$ cat src/rtl/ppu_pkg.sv
// Shared types, VRAM base addresses and address helpers for the background pixel fetcher.
// Pure declarations: no state, no timing.
package ppu_pkg;

  typedef enum logic [2:0] {
    IDLE,
    FETCH_NO,
    FETCH_LO,
    FETCH_HI,
    PUSH
  } fetch_state_t;

  localparam logic [15:0] MAP0_BASE   = 16'h9800;
  localparam logic [15:0] MAP1_BASE   = 16'h9C00;
  localparam logic [15:0] TILE_BASE_U = 16'h8000;
  localparam logic [15:0] TILE_BASE_S = 16'h9000;
  localparam int          TILE_PX     = 8;

  // Per-line parameters captured on line_start; row is already (scy+ly) mod 256.
  typedef struct packed {
    logic [7:0] row;
    logic [4:0] col0;
    logic       map_sel;
    logic       tile_sel;
  } line_cfg_t;

  function automatic logic [15:0] map_addr(input logic sel, input logic [7:0] row,
                                           input logic [4:0] col);
    return (sel ? MAP1_BASE : MAP0_BASE) + {6'd0, row[7:3], col};
  endfunction

  function automatic logic [15:0] tile_addr(input logic sel, input logic [7:0] no,
                                            input logic [7:0] row);
    logic [15:0] off;
    off = sel ? {4'd0, no, 4'd0} : {{4{no[7]}}, no, 4'd0};
    return (sel ? TILE_BASE_U : TILE_BASE_S) + off + {12'd0, row[2:0], 1'b0};
  endfunction

endpackage

$ cat src/rtl/ppu_pixel_fifo.sv
// Circular pixel FIFO: one 8-pixel tile row written per cycle, one pixel popped per cycle.
// Read data is combinational from the head; caller must keep writes within free and pops within count.
module ppu_pixel_fifo
  import ppu_pkg::*;
#(
  parameter int DEPTH = 16,
  parameter int BPP   = 2
) (
  input  logic                     clk,
  input  logic                     rst,
  input  logic                     flush,
  input  logic                     wr,
  input  logic [TILE_PX*BPP-1:0]   wr_data,
  input  logic                     pop,
  output logic [BPP-1:0]           rd_data,
  output logic [$clog2(DEPTH):0]   count,
  output logic [$clog2(DEPTH):0]   free
);

  localparam int AW = $clog2(DEPTH);
  localparam int CW = AW + 1;

  logic [BPP-1:0] mem [DEPTH];
  logic [AW-1:0]  wr_ptr;
  logic [AW-1:0]  rd_ptr;

  assign rd_data = mem[rd_ptr];
  assign free    = CW'(DEPTH) - count;

  always_ff @(posedge clk) begin
    if (rst || flush) begin
      wr_ptr <= '0;
      rd_ptr <= '0;
      count  <= '0;
    end else begin
      if (wr)  wr_ptr <= wr_ptr + AW'(TILE_PX);
      if (pop) rd_ptr <= rd_ptr + 1'b1;
      count <= count + (wr ? CW'(TILE_PX) : CW'(0)) - (pop ? CW'(1) : CW'(0));
    end
  end

  // Pixel 0 of the write word is the leftmost and lands at the tail first.
  always_ff @(posedge clk) begin
    if (wr) begin
      for (int i = 0; i < TILE_PX; i++) begin
        mem[wr_ptr + AW'(i)] <= wr_data[i*BPP +: BPP];
      end
    end
  end

endmodule

$ cat src/rtl/ppu_bg_fetcher.sv
// Background fetcher: map byte, tile lo/hi fetch into a pixel FIFO, palette-mapped output one cycle after pop.
// VRAM reads hold vram_rd/vram_addr until vram_valid; tile pushes stall while fewer than 8 entries are free.
module ppu_bg_fetcher
  import ppu_pkg::*;
#(
  parameter int FIFO_DEPTH = 16,
  parameter int LINE_WIDTH = 160,
  parameter int BPP        = 2
) (
  input  logic           clk,
  input  logic           rst,
  input  logic           line_start,
  input  logic [7:0]     ly,
  input  logic [7:0]     scx,
  input  logic [7:0]     scy,
  input  logic           map_sel,
  input  logic           tile_sel,
  input  logic           bg_en,
  input  logic [7:0]     bgp,
  output logic           vram_rd,
  output logic [15:0]    vram_addr,
  input  logic           vram_valid,
  input  logic [7:0]     vram_data,
  output logic [BPP-1:0] px_out,
  output logic           px_valid,
  output logic           line_done,
  output logic           busy
);

  localparam int CW = $clog2(FIFO_DEPTH) + 1;
  localparam int PW = $clog2(LINE_WIDTH + 1);

  fetch_state_t           state;
  line_cfg_t              cfg;
  line_cfg_t              cfg_new;
  logic [4:0]             tile_col;
  logic [7:0]             lo;
  logic [7:0]             hi;
  logic [2:0]             discard;
  logic [PW-1:0]          pix_cnt;
  logic                   active;
  logic                   last_pend;
  logic [BPP-1:0]         fifo_px;
  logic [BPP-1:0]         colour;
  logic [CW-1:0]          fifo_count;
  logic [CW-1:0]          fifo_free;
  logic [TILE_PX*BPP-1:0] push_data;
  logic                   handshake;
  logic                   push;
  logic                   pop;
  logic                   line_end;
  logic                   flush;

  always_comb begin
    cfg_new.row      = scy + ly;
    cfg_new.col0     = scx[7:3];
    cfg_new.map_sel  = map_sel;
    cfg_new.tile_sel = tile_sel;
  end

  always_comb begin
    push_data = '0;
    for (int i = 0; i < TILE_PX; i++) begin
      push_data[i*BPP +: BPP] = BPP'({hi[7-i], lo[7-i]});
    end
  end

  assign handshake = vram_rd & vram_valid;
  assign pop       = active && (fifo_count != '0) && !line_start;
  assign line_end  = pop && (discard == 3'd0) && (pix_cnt == PW'(LINE_WIDTH - 1));
  assign push      = (state == PUSH) && (fifo_free >= CW'(TILE_PX)) && !line_start && !line_end;
  assign flush     = line_start | line_end;
  assign colour    = bg_en ? fifo_px : '0;

  ppu_pixel_fifo #(
    .DEPTH (FIFO_DEPTH),
    .BPP   (BPP)
  ) u_fifo (
    .clk     (clk),
    .rst     (rst),
    .flush   (flush),
    .wr      (push),
    .wr_data (push_data),
    .pop     (pop),
    .rd_data (fifo_px),
    .count   (fifo_count),
    .free    (fifo_free)
  );

  always_ff @(posedge clk) begin
    if (rst) begin
      state     <= IDLE;
      cfg       <= '0;
      tile_col  <= '0;
      lo        <= '0;
      hi        <= '0;
      discard   <= '0;
      pix_cnt   <= '0;
      active    <= 1'b0;
      last_pend <= 1'b0;
      vram_rd   <= 1'b0;
      vram_addr <= 16'h0000;
      px_out    <= '0;
      px_valid  <= 1'b0;
      line_done <= 1'b0;
      busy      <= 1'b0;
    end else if (line_start) begin
      // Also the abort path: any in-flight request and pending line_done are dropped.
      state     <= FETCH_NO;
      cfg       <= cfg_new;
      tile_col  <= '0;
      discard   <= scx[2:0];
      pix_cnt   <= '0;
      active    <= 1'b1;
      last_pend <= 1'b0;
      vram_rd   <= 1'b1;
      vram_addr <= map_addr(map_sel, cfg_new.row, scx[7:3]);
      px_out    <= '0;
      px_valid  <= 1'b0;
      line_done <= 1'b0;
      busy      <= 1'b1;
    end else begin
      last_pend <= line_end;
      line_done <= last_pend;
      if (line_done) busy <= 1'b0;

      px_valid <= 1'b0;
      px_out   <= '0;
      if (pop) begin
        if (discard != 3'd0) begin
          discard <= discard - 3'd1;
        end else begin
          px_valid <= 1'b1;
          px_out   <= BPP'(bgp >> {colour, 1'b0});
          pix_cnt  <= pix_cnt + 1'b1;
        end
      end

      if (line_end) begin
        active  <= 1'b0;
        state   <= IDLE;
        vram_rd <= 1'b0;
      end else begin
        case (state)
          FETCH_NO: if (handshake) begin
            vram_addr <= tile_addr(cfg.tile_sel, vram_data, cfg.row);
            state     <= FETCH_LO;
          end
          FETCH_LO: if (handshake) begin
            lo        <= vram_data;
            vram_addr <= vram_addr + 16'd1;
            state     <= FETCH_HI;
          end
          FETCH_HI: if (handshake) begin
            hi      <= vram_data;
            vram_rd <= 1'b0;
            state   <= PUSH;
          end
          PUSH: if (push) begin
            tile_col  <= tile_col + 5'd1;
            vram_rd   <= 1'b1;
            vram_addr <= map_addr(cfg.map_sel, cfg.row, cfg.col0 + tile_col + 5'd1);
            state     <= FETCH_NO;
          end
          default: ;
        endcase
      end
    end
  end

endmodule

$ cat config.mk
export PLATFORM = ihp-sg13g2
export DESIGN_NAME = ppu_bg_fetcher
export DESIGN_NICKNAME = d
export VERILOG_FILES = /design/src/rtl/ppu_pkg.sv /design/src/rtl/ppu_pixel_fifo.sv /design/src/rtl/ppu_bg_fetcher.sv
export SDC_FILE = /design/constraint.sdc
export NUM_CORES = 1
export LEC_CHECK = 0
export BUFFER_PORTS_ARGS = -buffer_cell sg13g2_buf_2
export CORE_ASPECT_RATIO = 1.75
export CORE_UTILIZATION = 50
export DETAILED_ROUTE_END_ITERATION = 10
export HOLD_SLACK_MARGIN = 0.15
export PLACE_DENSITY_LB_ADDON = 0.1
export SLEW_MARGIN = 10
export SYNTH_ARGS = -nofsm -noshare
export SYNTH_HDL_FRONTEND = slang
export SYNTH_SLANG_ARGS = --single-unit
$ cat constraint.sdc
create_clock -name clk -period 1.7 [get_ports clk]
set_input_delay 0.255 -clock clk [delete_from_list [all_inputs] [get_ports clk]]
set_output_delay 0.255 -clock clk [all_outputs]
set_load 0.01 [all_outputs]
Word-level counts from Yosys, hierarchy flattened
Memory sizes are Yosys's and may differ from the RTL's. A register that Yosys moved wholly into a read port is not among the register bits.
Cells that the tools add are included.
W data, S select, Z words.
- bitwise logic cells: 6
- reduce and logical (&&, ||, !) cells: 34
- equal/unequal tests: 17
- muxes and demuxes: 37
- shift operators: 1
- add/sub/neg operators: 23
- order comparisons: 1
- operators with widths (cell ; number):
    $mux W16 ; 6
    $pmux W16 S3 ; 1
    $add A16 B10 Y16 ; 2
    $mux W11 ; 2
    $mux W3 ; 7
    $add A16 B1 Y16 const B ; 1
    $add A16 B16 Y16 ; 1
    $add A16 B4 Y16 ; 1
    $add A4 B3 Y4 const B ; 4
    $reduce_and A5 Y1 ; 3
    $mux W1 ; 14
    $mux W13 ; 1
    $mux W4 ; 3
    $ne A4 B4 Y1 const B ; 3
    $pmux W3 S4 ; 1
    $reduce_bool A4 Y1 ; 3
    $add A5 B1 Y5 const B ; 2
    $add A5 B5 Y5 ; 2
    $add A4 B1 Y4 const B ; 2
    $add A4 B2 Y4 const B ; 2
    $add A8 B1 Y8 const B ; 1
    $add A8 B8 Y8 ; 1
    $eq A8 B8 Y1 const B ; 1
    $ne A2 B2 Y1 const B ; 4
    32 further kinds ; 51
- word-level logic and storage cells: 142
- memory bits (writable): 32
- memories kept: 1
- bits of input ports: 47
- output and inout port bits: 22
- bits in registers: 87
- memories (memory ; words ; bits a word ; rd ports ; clocked after Yosys merged registers in ; write ports ; RTL line ; text):
    u_fifo.mem ; 16 ; 2 ; 1 ; 1 ; 8 ; ppu_pixel_fifo.sv:23 ; logic [BPP-1:0] mem [DEPTH];

Depth between registers and ports, before layout
Gate-level depths: netlist of run 1.
- depth after elaboration: 11
- gate-level depth with buffers: 10
- gate-level depth less buffers: 7

Modules after synthesis
A second synthesis of run 1 with hierarchy kept.
- cells, all modules: 686
- area, all modules: 11936.7 um2
- modules (own cells, without submodules) (module ; sequential area each (um2) ; cells an instance ; area an instance (um2) ; times used):
    ppu_bg_fetcher ; 3625.2 ; 539 ; 8177.3 ; 1
    ppu_pixel_fifo ; 2253.5 ; 147 ; 3759.4 ; 1

Worst setup path before layout of run 1
Ideal clock, no wire load.
- path kind: register to register
- start point: register u_fifo.count[1]
- end point: memory u_fifo.mem[14][1]
- period minus slack after synthesis: 1.405 ns
- setup slack: 0.295 ns
- library setup time: 0.122 ns
- required time: 1.578 ns
- path buffers: 4
- cell stages (with the launch flop): 11
- arrival: 1.283 ns
- cell sequence: dfrbpq_1 > nor3_2 > a21o_2 > buf_8 > nor4_2 > buf_8 > nor3_2 > and2_1 > buf_8 > buf_16 > mux2_1
- RTL lines (item ; RTL line ; text):
    start, declared ; ppu_pixel_fifo.sv:16 ; output logic [$clog2(DEPTH):0] count,
    start signal, assigned ; ppu_pixel_fifo.sv:38 ; count <= count + (wr ? CW'(TILE_PX) : CW'(0)) - (pop ? CW'(1) : CW'(0));
    end, declared ; ppu_pixel_fifo.sv:23 ;

==> metrics.cfg, run 1 <==
[hold_path]
hp-class = in2reg
hold_path_startpoint = scy[0]

[timing]
hold_ws_ps = 187.9
hold_viol = 0
tns_ps = 0
worst_pin_slew_ps = 366.1
fmaxAchievable_ghz = 0.6243
finalCritPeriodShare = 0.9422
setup_viol = 0
drv_fanout = 1
skew_ps = 7.112
rsz0062_at_grt = no
slew_viol_final = 0
post-route-min-period_ps = 1602
relSlewSlack = 0.8540

[route]
vias_per_cell = 5.627
wl_metal2_um = 13160
finalWirelength_um = 22040
vias = 5250
metal4_wirelength_um = 755
wl_metal3_um = 8126
drt_iter0_drc = 340
post_drt_wl_per_cell_um = 23.62
dr.pass1.iters = 4
drc = 0
antenna_left = 0

[final_layout]
fin_util = 0.6493
syn_to_final_growth_pct = 27.99
final_layout_size_suffix_gt1_frac = 0.1458
design_area_mm2 = 0.01499
final_cell_mix = dfrbpq_1 (120), tiehi (120), nand2_1 (81)
diodes = 0
nFillCells = 1163
nets = 974

[yosys]
synth_area_leader_cell = dfrbpq_1
syn_area_mm2 = 0.01171
ys_types = 38
yosysSeqAreaShare = 0.5021
syn_avg_cell_area_um2 = 17.71
synth.ff_latch_count = 120
synth_cells = 661
synth_area_leaders = dfrbpq_1 (50%), mux2_1 (5.9%), nand2_1 (5.0%)
ys.flop_type = dfrbpq_1
synth_top_area_frac = 0.5021
yosysWarnings = 1

[floorplanning]
start_util = 0.5073
io_pins = 69
dieArea_mm2 = 0.03578
coreArea_mm2 = 0.02308
die_h_um = 237.4
taps = 0
die_x_um = 150.7
rows = 53

[global_route]
first_global_vias = 5356
grt.total_usage = 0.08533
grt_overflow = 0
antenna_found_initial = 0
grt_pass1_wl_um = 34810
grt_max_degree = 17

[critical_path]
critPathKind = reg2reg
cp.arrival_ps = 1850
worstPathMaxFanout = 7
r2r_setup_slack_ps = 100
crit_end = px_out[0]
critPathLaunchType = flip-flop
required_ps = 1940
regToRegEndpoint = px_out[0]
cp-end-kind = flip-flop
rr_worst_depth = 6

[place]
dpl.hpwl_um = 17350
globalplace.congestion = 0.5136
io_buffers = 68
placed_cell_area_mm2 = 0.01313

[clock_tree]
cts_setup_buffers = 0
clk_pin_slew_ps = 20
htree_levels = 5
cts_buffers = 49
clk_latency_ps = 360
clock_path_buffers = 3
cts.sinks = 120
cts_root_buffer = buf_8
cts_tree = built

[job]
cap_violations = 0

[power]
pwr_density_cell_mw_per_mm2 = 545.9
power_leakage_nw = 596.2
peakVddDrop_uv = 11560
finalPower_mw = 8.181

[status]
violations = fanout limit
status = complete, but fails checks

[critical path, cell delays in order, from the launching register on]
cell and delay [ps]:
dfrbpq_1 400, mux4_1 330, mux4_1 270, nand2_1 100
mux2_1 180, mux2_1 120, and2_1 80
[power by group]
group	switching, mW	total (mW)	internal [mW]
combinational	0.208	0.369	0.161
clock	1.08	3.87	2.80
sequential	0.0414	3.94	3.90
[layer usage]
layer / vias up / part of all wire / global-route usage
Metal1: 2803 / - / -
Metal4: 0 / 0.034 / 0.002391
Metal3: 104 / 0.37 / 0.1122
Metal2: 2343 / 0.60 / 0.2402
Metal5: - / 0 / 0
[sequential cells by signal (all words and copies together), names as in the netlist, named ones only]
register / flops
active: 1
u_fifo.count: 5
last_pend: 1
u_fifo.wr_ptr: 1
line_done: 1
lo: 8
vram_rd: 1
u_fifo.rd_ptr: 4
px_out: 2
tile_col: 5
state: 3
vram_addr: 16
hi: 8
discard: 3
px_valid: 1
u_fifo.mem: 32
cfg: 15
busy: 1
pix_cnt: 8
[through the flow]
| step | cells | setup slack [ps] |
|---|---|---|
| after floorplan | 780 | 295.1 |
| after global placement | 857 | 114.9 |
| after detailed placement | 857 | 78.35 |
| after CTS | 933 | 59.82 |
| after global routing | 933 | 12.30 |
| final | 933 | 98.31 |
[cells in the mapped netlist (2+ instances only)]
cell type,instances
buf_1,29
nor3_1,14
nor2b_1,7
inv_1,18
xnor2_1,26
mux2_1,38
nor4_1,2
a21o_1,4
dfrbpq_1,120
and4_1,3
a22oi_1,12
nand3_1,15
mux4_1,10
nand4_1,10
buf_8,6
nand3b_1,5
and3_1,4
buf_2,7
nand2b_1,18
nand2_1,81
a21oi_1,62
or2_1,4
xor2_1,27
nor3_2,4
or3_1,5
a221oi_1,10
and2_1,11
o21ai_1,37
or4_1,2
nor2_1,62
[area by class of cell]
type	instances	area, um2	area share
inverter	18	99.79	0.006659
timing repair buffer	140	1339	0.08936
multi-input combinational	478	5249	0.3503
clock buffer	49	1504	0.1004
sequential	120	5879	0.3923
clock inverter	8	43.55	0.002906
tie	120	870.9	0.05812
[what timing repair did]
| action | in CTS | in global routing |
|---|---|---|
| resized for setup | 0 | 1 |
| hold buffers | 19 | 0 |
| endpoints found under the hold margin | 28 | 0 |
| setup endpoints to repair | 0 | 1 |
[cell families after synthesis]
logic type             after synthesis  synth area share
XOR/XNOR                            53           0.06571
other                                1         0.0006199
flip-flops                         120            0.5021
multiplexers                        48           0.09143
AND/OR/NAND/NOR                    250            0.1841
AO/OA/AOI/OAI                      127            0.1070
buffers and inverters               62           0.04897
[worst min-delay path by stage]
stage	end	slack (ps)	cells after the start
5_1_grt	cfg[7]	170	4
4_1_cts	cfg[7]	170	4
2_1_floorplan	line_done	260	1
6_report	cfg[7]	190	4
3_5_place_dp	line_done	270	1
3_3_place_gp	line_done	260	1
Note: power is estimated with default switching activity, not from simulation.
==> run 2, diff against run 1 <==
--- a/config.mk
+++ b/config.mk
@@ -14,4 +14,5 @@
 export SLEW_MARGIN = 10
 export SYNTH_ARGS = -nofsm -noshare
 export SYNTH_HDL_FRONTEND = slang
+export SYNTH_HIERARCHICAL = 1
 export SYNTH_SLANG_ARGS = --single-unit
==> run 2 against run 1 <==
The run still ends with fanout limit unresolved. Fmax rose by 0.95%. Utilization rose by 1.5 points. Clock power barely moved. Via count rose by 6.5%. Wire length rose by 6.2%. Hold slack improved by 32 ps. Register-to-register slack improved by 20 ps. First-iteration DRC count fell by 0.29%. Flip-flop and latch count did not move. Largest cell class unchanged.
==> metrics.cfg, run 2 <==
[floorplanning]
die_x_um = 151.6  ; +0.62%
io_pins = 69  ; unchanged
rows = 53  ; unchanged
taps = 0  ; unchanged
start_util = 0.5112  ; +0.003916
die_h_um = 239.1  ; +0.68%
coreArea_mm2 = 0.02327  ; +0.83%
dieArea_mm2 = 0.03624  ; +1.3%

[clock_tree]
cts_root_buffer = buf_8
clock_path_buffers = 3  ; unchanged
cts_buffers = 49  ; unchanged
cts.sinks = 120  ; unchanged
clk_latency_ps = 360  ; about the same
clk_pin_slew_ps = 20  ; about the same
cts_tree = built
htree_levels = 5  ; unchanged

[timing]
finalCritPeriodShare = 0.9333  ; -0.008902
setup_viol = 0  ; unchanged
drv_fanout = 1  ; unchanged
tns_ps = 0  ; unchanged
fmaxAchievable_ghz = 0.6303  ; +0.95%
post-route-min-period_ps = 1587  ; -15.13 ps
worst_pin_slew_ps = 445.2  ; +79.12 ps
skew_ps = 5.866  ; -1.245 ps
slew_viol_final = 0  ; unchanged
relSlewSlack = 0.8224  ; -0.03155
rsz0062_at_grt = no
hold_viol = 0  ; unchanged

[critical_path]
cp-end-kind = flip-flop
critPathKind = reg2reg
r2r_setup_slack_ps = 110  ; +20 ps
rr_worst_depth = 8  ; +2
worstReg2RegStart = u_fifo/count[2]
required_ps = 1940  ; about the same
worstPathMaxFanout = 8  ; +1
regToRegEndpoint = discard[1]
cp.arrival_ps = 1830  ; -20 ps
critPathLaunchType = flip-flop

[final_layout]
final_layout_size_suffix_gt1_frac = 0.1497  ; +0.003977
syn_to_final_growth_pct = 30.01
nFillCells = 1161  ; -0.17%
final_cell_mix = tiehi (120), dfrbpq_1 (119), buf_2 (76)
diodes = 0  ; unchanged
largest-register = u_fifo/mem
final_cells = 975  ; +4.5%
reg_top3 = u_fifo/mem x32, vram_addr x16, cfg x15
nets = 1016  ; +4.3%
largest_reg_flops = 32  ; unchanged
layout_commonest_cell = tiehi

[global_route]
antenna_found_initial = 0  ; unchanged
grt_overflow = 0  ; unchanged
first_global_vias = 5590  ; +4.4%
grt_pass1_wl_um = 37250  ; +7.0%
grt.total_usage = 0.08869  ; +0.003356
grt_max_degree = 17  ; unchanged

[place]
dpl.hpwl_um = 18190  ; +4.9%
dp_cells = 888  ; +3.6%
globalplace.congestion = 0.5329  ; +3.8%
io_buffers = 68  ; unchanged

[route]
drt_iter0_drc = 339  ; -0.29%
vias = 5589  ; +6.5%
vias_per_cell = 5.732  ; +1.9%
finalWirelength_um = 23400  ; +6.2%
dr.pass1.iters = 5  ; +1
post_drt_wl_per_cell_um = 24.00  ; +1.6%
antenna_left = 0  ; unchanged
drc = 0  ; unchanged

[yosys]
syn_area_mm2 = 0.01190  ; +1.6%
syn_avg_cell_area_um2 = 17.44  ; -1.5%
synth_cells = 682  ; +3.2%
yosysWarnings = 4  ; +3

[power]
peakVddDrop_uv = 13500  ; +17%
p_sw_mw = 1.331  ; +0.52%
pwr-share-clk = 0.472  ; about the same
p_int_mw = 6.874  ; +0.26%
power_leakage_nw = 585.4  ; -1.8%
pwr_density_cell_mw_per_mm2 = 530.5  ; -2.8%
p_sw_frac = 0.1622  ; +0.0003438
p_seq_frac = 0.480  ; -0.002
comb_power_share = 0.048  ; +0.003

[hold_path]
hp-class = in2reg
min_to = cfg[7]
whs_path_depth = 4  ; unchanged
hold_path_startpoint = scy[0]

[status]
violations = fanout limit
status = complete, but fails checks

[job]
cap_violations = 0  ; unchanged

-- run 2: final cells by class --
class	instances	area [um2]	area share
Clock buffer	49	1504	0.09724
Timing Repair Buffer	160	1606	0.1038
Multi-Input combinational cell	501	5470	0.3537
Inverter	17	92.53	0.005982
Clock inverter	8	43.55	0.002815
Tie cell	120	870.9	0.05630
Sequential cell	120	5880	0.3802
-- run 2: power groups by stage --
stage | logic, mW | clock network [mW] | registers (mW)
finish | 0.393 | 3.88 | 3.94
global route | 0.436 | 4.08 | 3.94
CTS | 0.388 | 3.92 | 3.94
detailed placement | 0.350 | 0 | 3.96
global placement | 0.342 | 0 | 3.96
floorplan | 0.213 | 0 | 3.96
-- run 2: critical path, stage by stage (launching register included) --
cell and delay [ps]:
dfrbpq_1 190, or4_1 220, o21ai_1 170, buf_2 170, o21ai_1 70, nor2b_1 80, or2_1 110, a21oi_1 80
dlygate4sd3_1 380
-- run 2: timing repair --
| action | 4_1_cts | 5_1_grt |
|---|---|---|
| hold buffers | 26 | 0 |
| endpoints found under the setup margin | 0 | 29 |
| setup buffers | 0 | 4 |
| hold endpoints to repair | 30 | 0 |
| gates resized for setup | 0 | 5 |
-- run 2: how the worst max path moves through the flow --
| stage | startpoint | to | slack [ps] | depth (start not counted) |
|---|---|---|---|---|
| finish | u_fifo/count[2] | discard[1] | 110 | 8 |
| global route | u_fifo/count[2] | flip-flop | 6 | 7 |
| CTS | u_fifo/count[1] | vram_addr[8] | 70 | 10 |
| detailed placement | u_fifo/count[1] | vram_addr[8] | 70 | 10 |
| global placement | u_fifo/count[1] | vram_addr[9] | 130 | 10 |
| floorplan | u_fifo/count[3] | u_fifo/mem[0][0] | 0.7 | 9 |
-- run 2: metrics by stage --
stage                 util  cell area [um2]  worst slack, ps  hold slack (ps)  power [mW]
global route        0.6647            15470            6.499            209.9       8.454
CTS                 0.6630            15430            65.93            203.1       8.240
detailed placement  0.5782            13460            66.15            247.5       4.314
finish              0.6647            15470            113.4            219.8       8.206
floorplan                -            12760           0.6620            244.0       4.171
global placement    0.5782            13460            134.3            256.1       4.304
-- run 2: routing by layer --
layer | up-vias | GRT usage | wire length [um] | share of wire
Metal3 | 137 | 0.1073 | 8164 | 0.35
Metal4 | 0 | 0.007371 | 1232 | 0.053
Metal1 | 2952 | - | - | -
Metal5 | - | 0 | 0 | 0
Metal2 | 2500 | 0.2604 | 14000 | 0.60
==> run 3, diff against run 2 <==
--- a/config.mk
+++ b/config.mk
@@ -7,6 +7,7 @@
 export LEC_CHECK = 0
 export BUFFER_PORTS_ARGS = -buffer_cell sg13g2_buf_2
 export CORE_ASPECT_RATIO = 1.75
+export CORE_MARGIN = 25
 export CORE_UTILIZATION = 50
 export DETAILED_ROUTE_END_ITERATION = 10
 export HOLD_SLACK_MARGIN = 0.15
==> run 3 against run 2 <==
The flow still finishes with violations (fanout limit). Combinational power about the same. Clock skew increased by 4.5 ps. Sequential power is essentially flat. Critical endpoint is now u_fifo/mem[13][1]. Non-clock buffer count fell by 5. Design area fell by 0.20%. Critical path depth is 1 higher. Total power is 0.24% higher. Clock-buffer cell count stayed put. Global-route usage decreased by 1.2 points.
==> metrics.cfg, run 3 (synthesized netlist as in run 2, its figures left out) <==
[status]
status = complete, but fails checks
violations = fanout limit

[timing]
slew_viol_final = 0  ; unchanged
setup_viol = 0  ; unchanged
hold_viol = 0  ; unchanged
worst_pin_slew_ps = 444.2  ; -1.005 ps
finalCritPeriodShare = 0.9508  ; +0.01749
hold_ws_ps = 167.5  ; -52.28 ps
relSlewSlack = 0.8228  ; about the same
drv_fanout = 1  ; unchanged
skew_ps = 10.36  ; +4.493 ps
setup_ws_ps = 83.71  ; -29.73 ps
post-route-min-period_ps = 1616  ; +29.73 ps
tns_ps = 0  ; unchanged
fmaxAchievable_ghz = 0.6187  ; -1.8%

[final_layout]
final_cell_mix = dfrbpq_1 (120), tiehi (120), buf_2 (75)
fin_util = 0.6633  ; -0.001326
diodes = 0  ; unchanged
nets = 1011  ; -0.49%
final_layout_size_suffix_gt1_frac = 0.1505  ; +0.0007719
nFillCells = 1149  ; -1.0%
syn_to_final_growth_pct = 29.75
design_area_mm2 = 0.01544  ; -0.20%
largest-register = u_fifo/mem
reg_top3 = u_fifo/mem x32, vram_addr x16, cfg x15
largest_reg_flops = 32  ; unchanged

[critical_path]
worstReg2RegStart = u_fifo/count[0]
worstPathMaxFanout = 8  ; unchanged
rr_worst_depth = 9  ; +1
regToRegEndpoint = u_fifo/mem[13][1]
required_ps = 1940  ; about the same
cp.arrival_ps = 1860  ; +30 ps
r2r_setup_slack_ps = 80  ; -30 ps
critPathLaunchType = flip-flop
critPathKind = reg2reg
cp-end-kind = flip-flop

[floorplanning]
taps = 0  ; unchanged
dieArea_mm2 = 0.04233  ; +17%
rows = 53  ; unchanged
io_pins = 69  ; unchanged
coreArea_mm2 = 0.02327  ; unchanged
start_util = 0.5112  ; unchanged
die_x_um = 166.6  ; +9.9%
die_h_um = 254.1  ; +6.3%

[route]
wl_metal2_um = 14210  ; +1.5%
drc = 0  ; unchanged
dr.pass1.iters = 5  ; unchanged
antenna_left = 0  ; unchanged
vias_per_cell = 5.806  ; +1.3%
wl_metal3_um = 8712  ; +6.7%
vias = 5632  ; +0.77%
metal4_wirelength_um = 911  ; -26%
finalWirelength_um = 23840  ; +1.9%
drt_iter0_drc = 312  ; -8.0%
post_drt_wl_per_cell_um = 24.58  ; +2.4%

[global_route]
grt.total_usage = 0.07673  ; -0.01196
grt_pass1_wl_um = 37680  ; +1.2%
antenna_found_initial = 0  ; unchanged
grt_overflow = 0  ; unchanged
grt_max_degree = 17  ; unchanged
first_global_vias = 5552  ; -0.68%

[clock_tree]
clock_path_buffers = 3  ; unchanged
htree_levels = 5  ; unchanged
cts_tree = built
cts_buffers = 49  ; unchanged
cts_root_buffer = buf_8
clk_latency_ps = 370  ; about the same
clk_pin_slew_ps = 20  ; about the same
cts.sinks = 120  ; unchanged

[hold_path]
hold_path_startpoint = bgp[3]
whs_path_depth = 3  ; -1
hp-class = in2reg
min_to = px_out[1]

[job]
cap_violations = 0  ; unchanged

[power]
peakVddDrop_uv = 8060  ; -40%
pwr_density_cell_mw_per_mm2 = 532.9  ; +0.45%
power_leakage_nw = 587.0  ; +0.26%

[place]
globalplace.congestion = 0.5498  ; +3.2%
io_buffers = 68  ; unchanged
placed_cell_area_mm2 = 0.01346  ; about the same
pre_cts_ws_ps = 26.91  ; -39.24 ps
dpl.hpwl_um = 18720  ; +2.9%

## run 3: cell types whose count changed in the layout (fill, tap and decap cells not counted)
cell and delta:
buf_1 -3, buf_2 -1, buf_8 +2, dfrbpq_1 +1
dfrbpq_2 -1, dlygate4sd3_1 -3, nor2_1 +1, nor2_2 -1
nor3_1 -1, nor3_2 +1
## run 3: worst max-delay path by stage
stage                                from                 to  slack [ps]  cells after the start
after floorplan           u_fifo/count[3]   u_fifo/mem[0][0]         0.7                      9
after global placement    u_fifo/count[1]        tile_col[4]         120                     10
after detailed placement  u_fifo/count[1]       vram_addr[2]          30                     10
after CTS                 u_fifo/count[1]       vram_addr[2]          50                     10
after global routing      u_fifo/count[1]       vram_addr[2]         -30                     10
final                     u_fifo/count[0]  u_fifo/mem[13][1]          80                      9
## run 3: power breakdown
group,internal (mW),total (mW),switching [mW]
combinational,0.177,0.391,0.214
clock,2.80,3.90,1.10
sequential,3.90,3.94,0.0408
total,6.87,8.23,1.35
## run 3: area by class of cell
| type | instances | area (um2) | share of cell area |
|---|---|---|---|
| tie | 120 | 870.9 | 0.05642 |
| multi-input combinational | 501 | 5474 | 0.3546 |
| clock inverter | 8 | 43.55 | 0.002821 |
| inverter | 17 | 92.53 | 0.005994 |
| sequential | 120 | 5879 | 0.3808 |
| clock buffer | 49 | 1504 | 0.09744 |
| timing repair buffer | 155 | 1573 | 0.1019 |
## run 3: critical path, stage by stage, from the launching register on
cell and delay [ps]:
dfrbpq_1 190, nor3_2 140, nor2b_1 160, xnor2_1 120, nor2_1 100, nor4_2 130, buf_1 200, nand2_2 190
buf_8 140, mux2_1 140
## run 3: per-layer routing
layer,up-vias,part of all wire,global-route usage
Metal3,154,0.37,0.09842
Metal4,4,0.038,0.001885
Metal5,-,0.00038,0
Metal1,2936,-,-
Metal2,2538,0.60,0.2209
## run 3: timing repair
action | in CTS | in global routing
resized for setup | 1 | 1
endpoints found under the setup margin | 1 | 13
pin swaps | 0 | 2
setup buffers | 0 | 4
hold buffers | 23 | 0
hold endpoints to repair | 29 | 0
## run 3: metrics by stage
step           instances  power, mW
5_1_grt              970      8.455
3_3_place_gp         886      4.308
4_1_cts              966      8.245
3_5_place_dp         886      4.315
6_report             970      8.226
2_1_floorplan        800      4.171
